**config.mk**
```make
export PLATFORM = ihp-sg13g2
export DESIGN_NAME = combinational_alu
export DESIGN_NICKNAME = d
export VERILOG_FILES = /design/src/rtl/combinational_alu.sv
export SDC_FILE = /design/constraint.sdc
export NUM_CORES = 1
export LEC_CHECK = 0
export ABC_AREA = 0
export ABC_CLOCK_PERIOD_IN_PS = 7600
export BUFFER_PORTS_ARGS = -buffer_cell sg13g2_buf_2
export CORE_UTILIZATION = 51
export CTS_BUF_LIST = sg13g2_buf_16
export DETAILED_ROUTE_END_ITERATION = 10
export GPL_ROUTABILITY_DRIVEN = 0
export GPL_TIMING_DRIVEN = 0
export HOLD_SLACK_MARGIN = 0.03
export MAX_ROUTING_LAYER = Metal4
export PLACE_DENSITY = 0.8
export SYNTH_ARGS = -nofsm -noshare
export SYNTH_HDL_FRONTEND = slang
export SYNTH_SLANG_ARGS = --single-unit
```
**constraint.sdc**
```tcl
create_clock -name i_clk -period 7.6 [get_ports i_clk]
set_input_delay 0.76 -clock i_clk [delete_from_list [all_inputs] [get_ports i_clk]]
set_output_delay 0.76 -clock i_clk [all_outputs]
set_load 0.02 [all_outputs]
```
**src/rtl/combinational_alu.sv**
```systemverilog
// combinational_alu: unsigned add/sub/mul/div of two operands evaluated in
// parallel, with a single output register stage (1-cycle latency, full
// throughput). Division is an unrolled restoring divider.
module combinational_alu #(
  parameter int WIDTH = 8
) (
  input  logic             i_clk,
  input  logic             i_rst_n,
  input  logic             i_valid,
  input  logic [WIDTH-1:0] i_value_a,
  input  logic [WIDTH-1:0] i_value_b,
  output logic             o_valid,
  output logic [WIDTH-1:0] o_value_add,
  output logic [WIDTH-1:0] o_value_sub,
  output logic [WIDTH-1:0] o_value_mul,
  output logic [WIDTH-1:0] o_value_div,
  output logic             o_div_zero
);

  logic [WIDTH-1:0] add_d, sub_d, mul_d, div_d;
  logic             dz_d;

  logic [WIDTH-1:0] add_q, sub_q, mul_q, div_q;
  logic             dz_q;
  logic             vld_q;

  // Remainder carries one extra bit so the trial subtraction's sign is visible.
  logic [WIDTH:0]   rem;
  logic [WIDTH:0]   trial;
  logic [WIDTH-1:0] quo;

  // Wrapping add/sub and low half of the product; operand widths keep the
  // result at WIDTH bits so carry, borrow and the upper product are dropped.
  always_comb begin
    add_d = i_value_a + i_value_b;
    sub_d = i_value_a - i_value_b;
    mul_d = i_value_a * i_value_b;
  end

  // Restoring divider: one shift/trial-subtract/restore step per quotient
  // bit, MSB first. A zero divisor is forced to the all-ones quotient.
  always_comb begin
    rem   = '0;
    trial = '0;
    quo   = '0;
    for (int i = WIDTH - 1; i >= 0; i--) begin
      rem   = {rem[WIDTH-1:0], i_value_a[i]};
      trial = rem - {1'b0, i_value_b};
      if (!trial[WIDTH]) begin
        rem    = trial;
        quo[i] = 1'b1;
      end
    end
    dz_d  = (i_value_b == '0);
    div_d = dz_d ? {WIDTH{1'b1}} : quo;
  end

  // Output register: reset clears everything, capture on i_valid, else hold.
  always_ff @(posedge i_clk) begin
    if (!i_rst_n) begin
      vld_q <= 1'b0;
      add_q <= '0;
      sub_q <= '0;
      mul_q <= '0;
      div_q <= '0;
      dz_q  <= 1'b0;
    end else begin
      vld_q <= i_valid;
      if (i_valid) begin
        add_q <= add_d;
        sub_q <= sub_d;
        mul_q <= mul_d;
        div_q <= div_d;
        dz_q  <= dz_d;
      end
    end
  end

  assign o_valid     = vld_q;
  assign o_value_add = add_q;
  assign o_value_sub = sub_q;
  assign o_value_mul = mul_q;
  assign o_value_div = div_q;
  assign o_div_zero  = dz_q;

endmodule

```
==> impl_metrics.tcl <==
set metrics [dict create \
    root_buffer "buf_16" \
    final_antenna_net_count 0 \
    max-slew-margin-rel 0.7976 \
    worst-path-stages 43 \
    finalHoldViolations 0 \
    io_buffers 39 \
    fin_crit_ps 6749 \
    n_antenna_cell 0 \
    hold_slack_ps 297.5 \
    start_util 0.5234 \
    die_w_um 170.3 \
    ir_drop_v 0.0006656 \
    yosysTopAreaCell "dfrbpq_1" \
    vias_per_cell 6.474 \
    nets 972 \
    first_global_vias 6013 \
    critical_path_class "input port to register" \
    grt_max_degree 9 \
    skew_ps 0 \
    grt_pass1_wl_um 37840 \
    reg2reg_to "o_value_add[7]" \
    swShare 0.3016 \
    htreeDepth 3 \
    pwr-share-clk 0.313 \
    setup.worst_path.end "o_value_div[0]" \
    cp-start-kind "input port" \
    critPathMaxStageDelay_ps 280 \
    crit_fanout 8 \
    crit_top_cell "a221oi_1" \
    p_int_mw 0.5362 \
    taps 0 \
    worstPathRequired_ps 7630 \
    route.detailed.drc 0 \
    yosysTopAreaCellShare 0.1731 \
    fin_crit_sh 0.8880 \
    drv_fanout 0 \
    vias 6202 \
    first_iter_violations 561 \
    seq_area_mm2 0.001617 \
    drive_gt1_frac 0.09081 \
    powerDensity_mw_per_mm2 71.53 \
    worst_slew_pin_slew_ps 507.6 \
    fmax_ghz 0.1482 \
    seqPwrFrac 0.340 \
    drv_cap 0 \
    row_count 35 \
    coreArea_mm2 0.01784 \
    ys_ff_latch 33 \
    reg2reg_from "o_value_add[7]" \
    r2r_setup_slack_ps 7070 \
    netlist_area_mm2 0.009341 \
    numCtsBuffers 9 \
    area_growth_pct 15.02 \
    synthDistinctLibCells 38 \
    cts_setup_buffers 0 \
    dp_hpwl_um 19820 \
    cp_slowest_cell "a221oi_1" \
    path_clk_slew_ps 20 \
    cp_top_family "buffers and inverters" \
    fin_setup_tns_ps 0 \
    crit_start "i_value_a[7]" \
    hp-class "register to register" \
    cts.sinks 33 \
    cts_resized 0 \
    maxSlewViolCount 0 \
    ioPinCount 53 \
    rr_worst_depth 3 \
    antenna_found_initial 0 \
    die_y_um 170.3 \
    gr-total-overflow 0 \
    grt_setup_unrepaired "false" \
    cp.arrival_ps 6780 \
    netlist_top_cells_area "dfrbpq_1 (17%), nand2_1 (9.7%), xnor2_1 (9.6%)" \
    ys_seq_area_frac 0.1731 \
    switchingPower_mw 0.2317 \
    cts_hold_buf 0 \
    cts_buffer_depth 2 \
    combPwrFrac 0.347 \
    wl_per_cell_um 25.21 \
    cts_tree "done" \
    drtPass1Iterations 5 \
    outcome "finished, final reports clean" \
    setup_violations 0 \
    yosysWarnings 1 \
    multi_input_area_mm2 0.006864 \
    crit_path_end_kind "register" \
    grt_usage 0.1544 \
    p_leak_nw 482.9 \
    clk_latency_ps 160 \
    synth.avg_cell_area_um2 11.39 \
    die-area_mm2 0.02901 \
    routed_wirelength_um 24160 \
    nFillCells 1073 \
    netlist_instances 820 \
    path_buf_inv 16 \
]
kinds of logic (layout without fill, tap and decap cells):
kind of cell | after synthesis | in the layout | share of synthesized area
flip-flops | 33 | 33 | 0.1731
XOR/XNOR | 77 | 77 | 0.1197
AO/OA/AOI/OAI | 203 | 203 | 0.2216
buffers and inverters | 97 | 203 | 0.09130
multiplexers | 10 | 10 | 0.01943
AND/OR/NAND/NOR | 399 | 399 | 0.3742
other | 1 | 33 | 0.0007771
flip-flops by register name, summed over array words and instances, names as in the netlist:
register / flops
o_value_div: 8
o_valid: 1
o_div_zero: 1
o_value_mul: 8
o_value_sub: 7
o_value_add: 8
per-layer routing:
layer   vias up  wire [um]  GRT usage
Metal1     3104          -          -
Metal2     2786      11480     0.2686
Metal3      312      10940     0.1818
Metal4        0       1740   0.004874
Metal5        -          0          -
area by class of cell:
| type | instances | share of cell area |
|---|---|---|
| clock buffers | 9 | 0.03800 |
| flip-flops and latches | 33 | 0.1505 |
| inverters | 23 | 0.01199 |
| tie cells | 33 | 0.02229 |
| repair buffers | 90 | 0.06739 |
| multi-input cells | 689 | 0.6389 |
| plain buffers | 74 | 0.06739 |
| clock inverters | 7 | 0.003547 |
how the worst min path moves through the flow:
stage                        start              to  cells past startpoint
detailed placement  o_value_sub[1]  o_value_sub[1]                      2
floorplan           o_value_div[0]  o_value_div[0]                      2
CTS                 o_value_add[5]  o_value_add[5]                      2
finish              o_value_add[5]  o_value_add[5]                      2
global placement    o_value_mul[6]  o_value_mul[6]                      2
global route        o_value_add[4]  o_value_add[4]                      2
synth_stat cells:
| library cell | number |
|---|---|
| nand2_1 | 125 |
| nor2_1 | 95 |
| a21oi_1 | 72 |
| o21ai_1 | 72 |
| xnor2_1 | 62 |
| buf_1 | 50 |
| dfrbpq_1 | 33 |
| nand3_1 | 31 |
| a221oi_1 | 24 |
| nor3_1 | 24 |
| inv_1 | 21 |
| a21o_1 | 17 |
| a22oi_1 | 17 |
| nand2b_1 | 16 |
| nand4_1 | 16 |
| xor2_1 | 15 |
| nor2b_1 | 14 |
| and2_1 | 12 |
| nor4_1 | 12 |
| or3_1 | 11 |
| buf_2 | 10 |
| mux2_1 | 10 |
| or2_1 | 10 |
| or4_1 | 10 |
| buf_4 | 9 |
| and4_1 | 7 |
| and3_1 | 4 |
| buf_8 | 4 |
| nor3_2 | 4 |
| inv_2 | 2 |
| nand2_2 | 2 |
| nand2b_2 | 2 |
| nor4_2 | 2 |
| a21oi_2 | 1 |
| and3_2 | 1 |
| buf_16 | 1 |
| nor2b_2 | 1 |
| tiehi | 1 |
power groups by stage:
stage / Clock, mW / Sequential (mW) / Combinational, mW
5_1_grt: 0.250 / 0.262 / 0.294
6_report: 0.241 / 0.261 / 0.267
3_3_place_gp: 0 / 0.262 / 0.251
2_1_floorplan: 0 / 0.271 / 0.186
3_5_place_dp: 0 / 0.263 / 0.262
4_1_cts: 0.242 / 0.261 / 0.264
layout by cell type, fill, tap and decap left out:
master / n
buf_16: 10
nor2_1: 95
a221oi_1: 24
inv_1: 28
nand2_2: 2
nor2b_2: 1
a21oi_2: 1
nor4_1: 12
xor2_1: 15
dfrbpq_1: 33
a22oi_1: 17
nor3_1: 24
nand4_1: 16
nor4_2: 2
inv_2: 2
or2_1: 10
buf_1: 101
buf_4: 9
o21ai_1: 72
nand2b_2: 2
nand2_1: 125
and3_1: 4
buf_2: 49
and4_1: 7
nand2b_1: 16
nor3_2: 4
or4_1: 10
and2_1: 12
tiehi: 33
or3_1: 11
a21oi_1: 72
mux2_1: 10
buf_8: 4
nand3_1: 31
a21o_1: 17
xnor2_1: 62
and3_2: 1
nor2b_1: 14
worst reg2reg max path, delay by kind of cell (launching register included):
family           cells  stage delay [ps]
flip-flops           1              180
AO/OA/AOI/OAI        1               50
AND/OR/NAND/NOR      2              170
per-stage QoR:
step	instance area (um2)	worst slack, ps	power (mW)	cells	utilization
3_5_place_dp	10300	843.8	0.5245	942	0.5770
5_1_grt	10740	404.6	0.8053	958	0.6020
3_3_place_gp	9927	1560	0.5133	891	0.5563
2_1_floorplan	9573	2412	0.4572	852	-
4_1_cts	10740	998.1	0.7669	958	0.6020
6_report	10740	851.5	0.7684	958	0.6020
(Power assumes the default switching activity.)
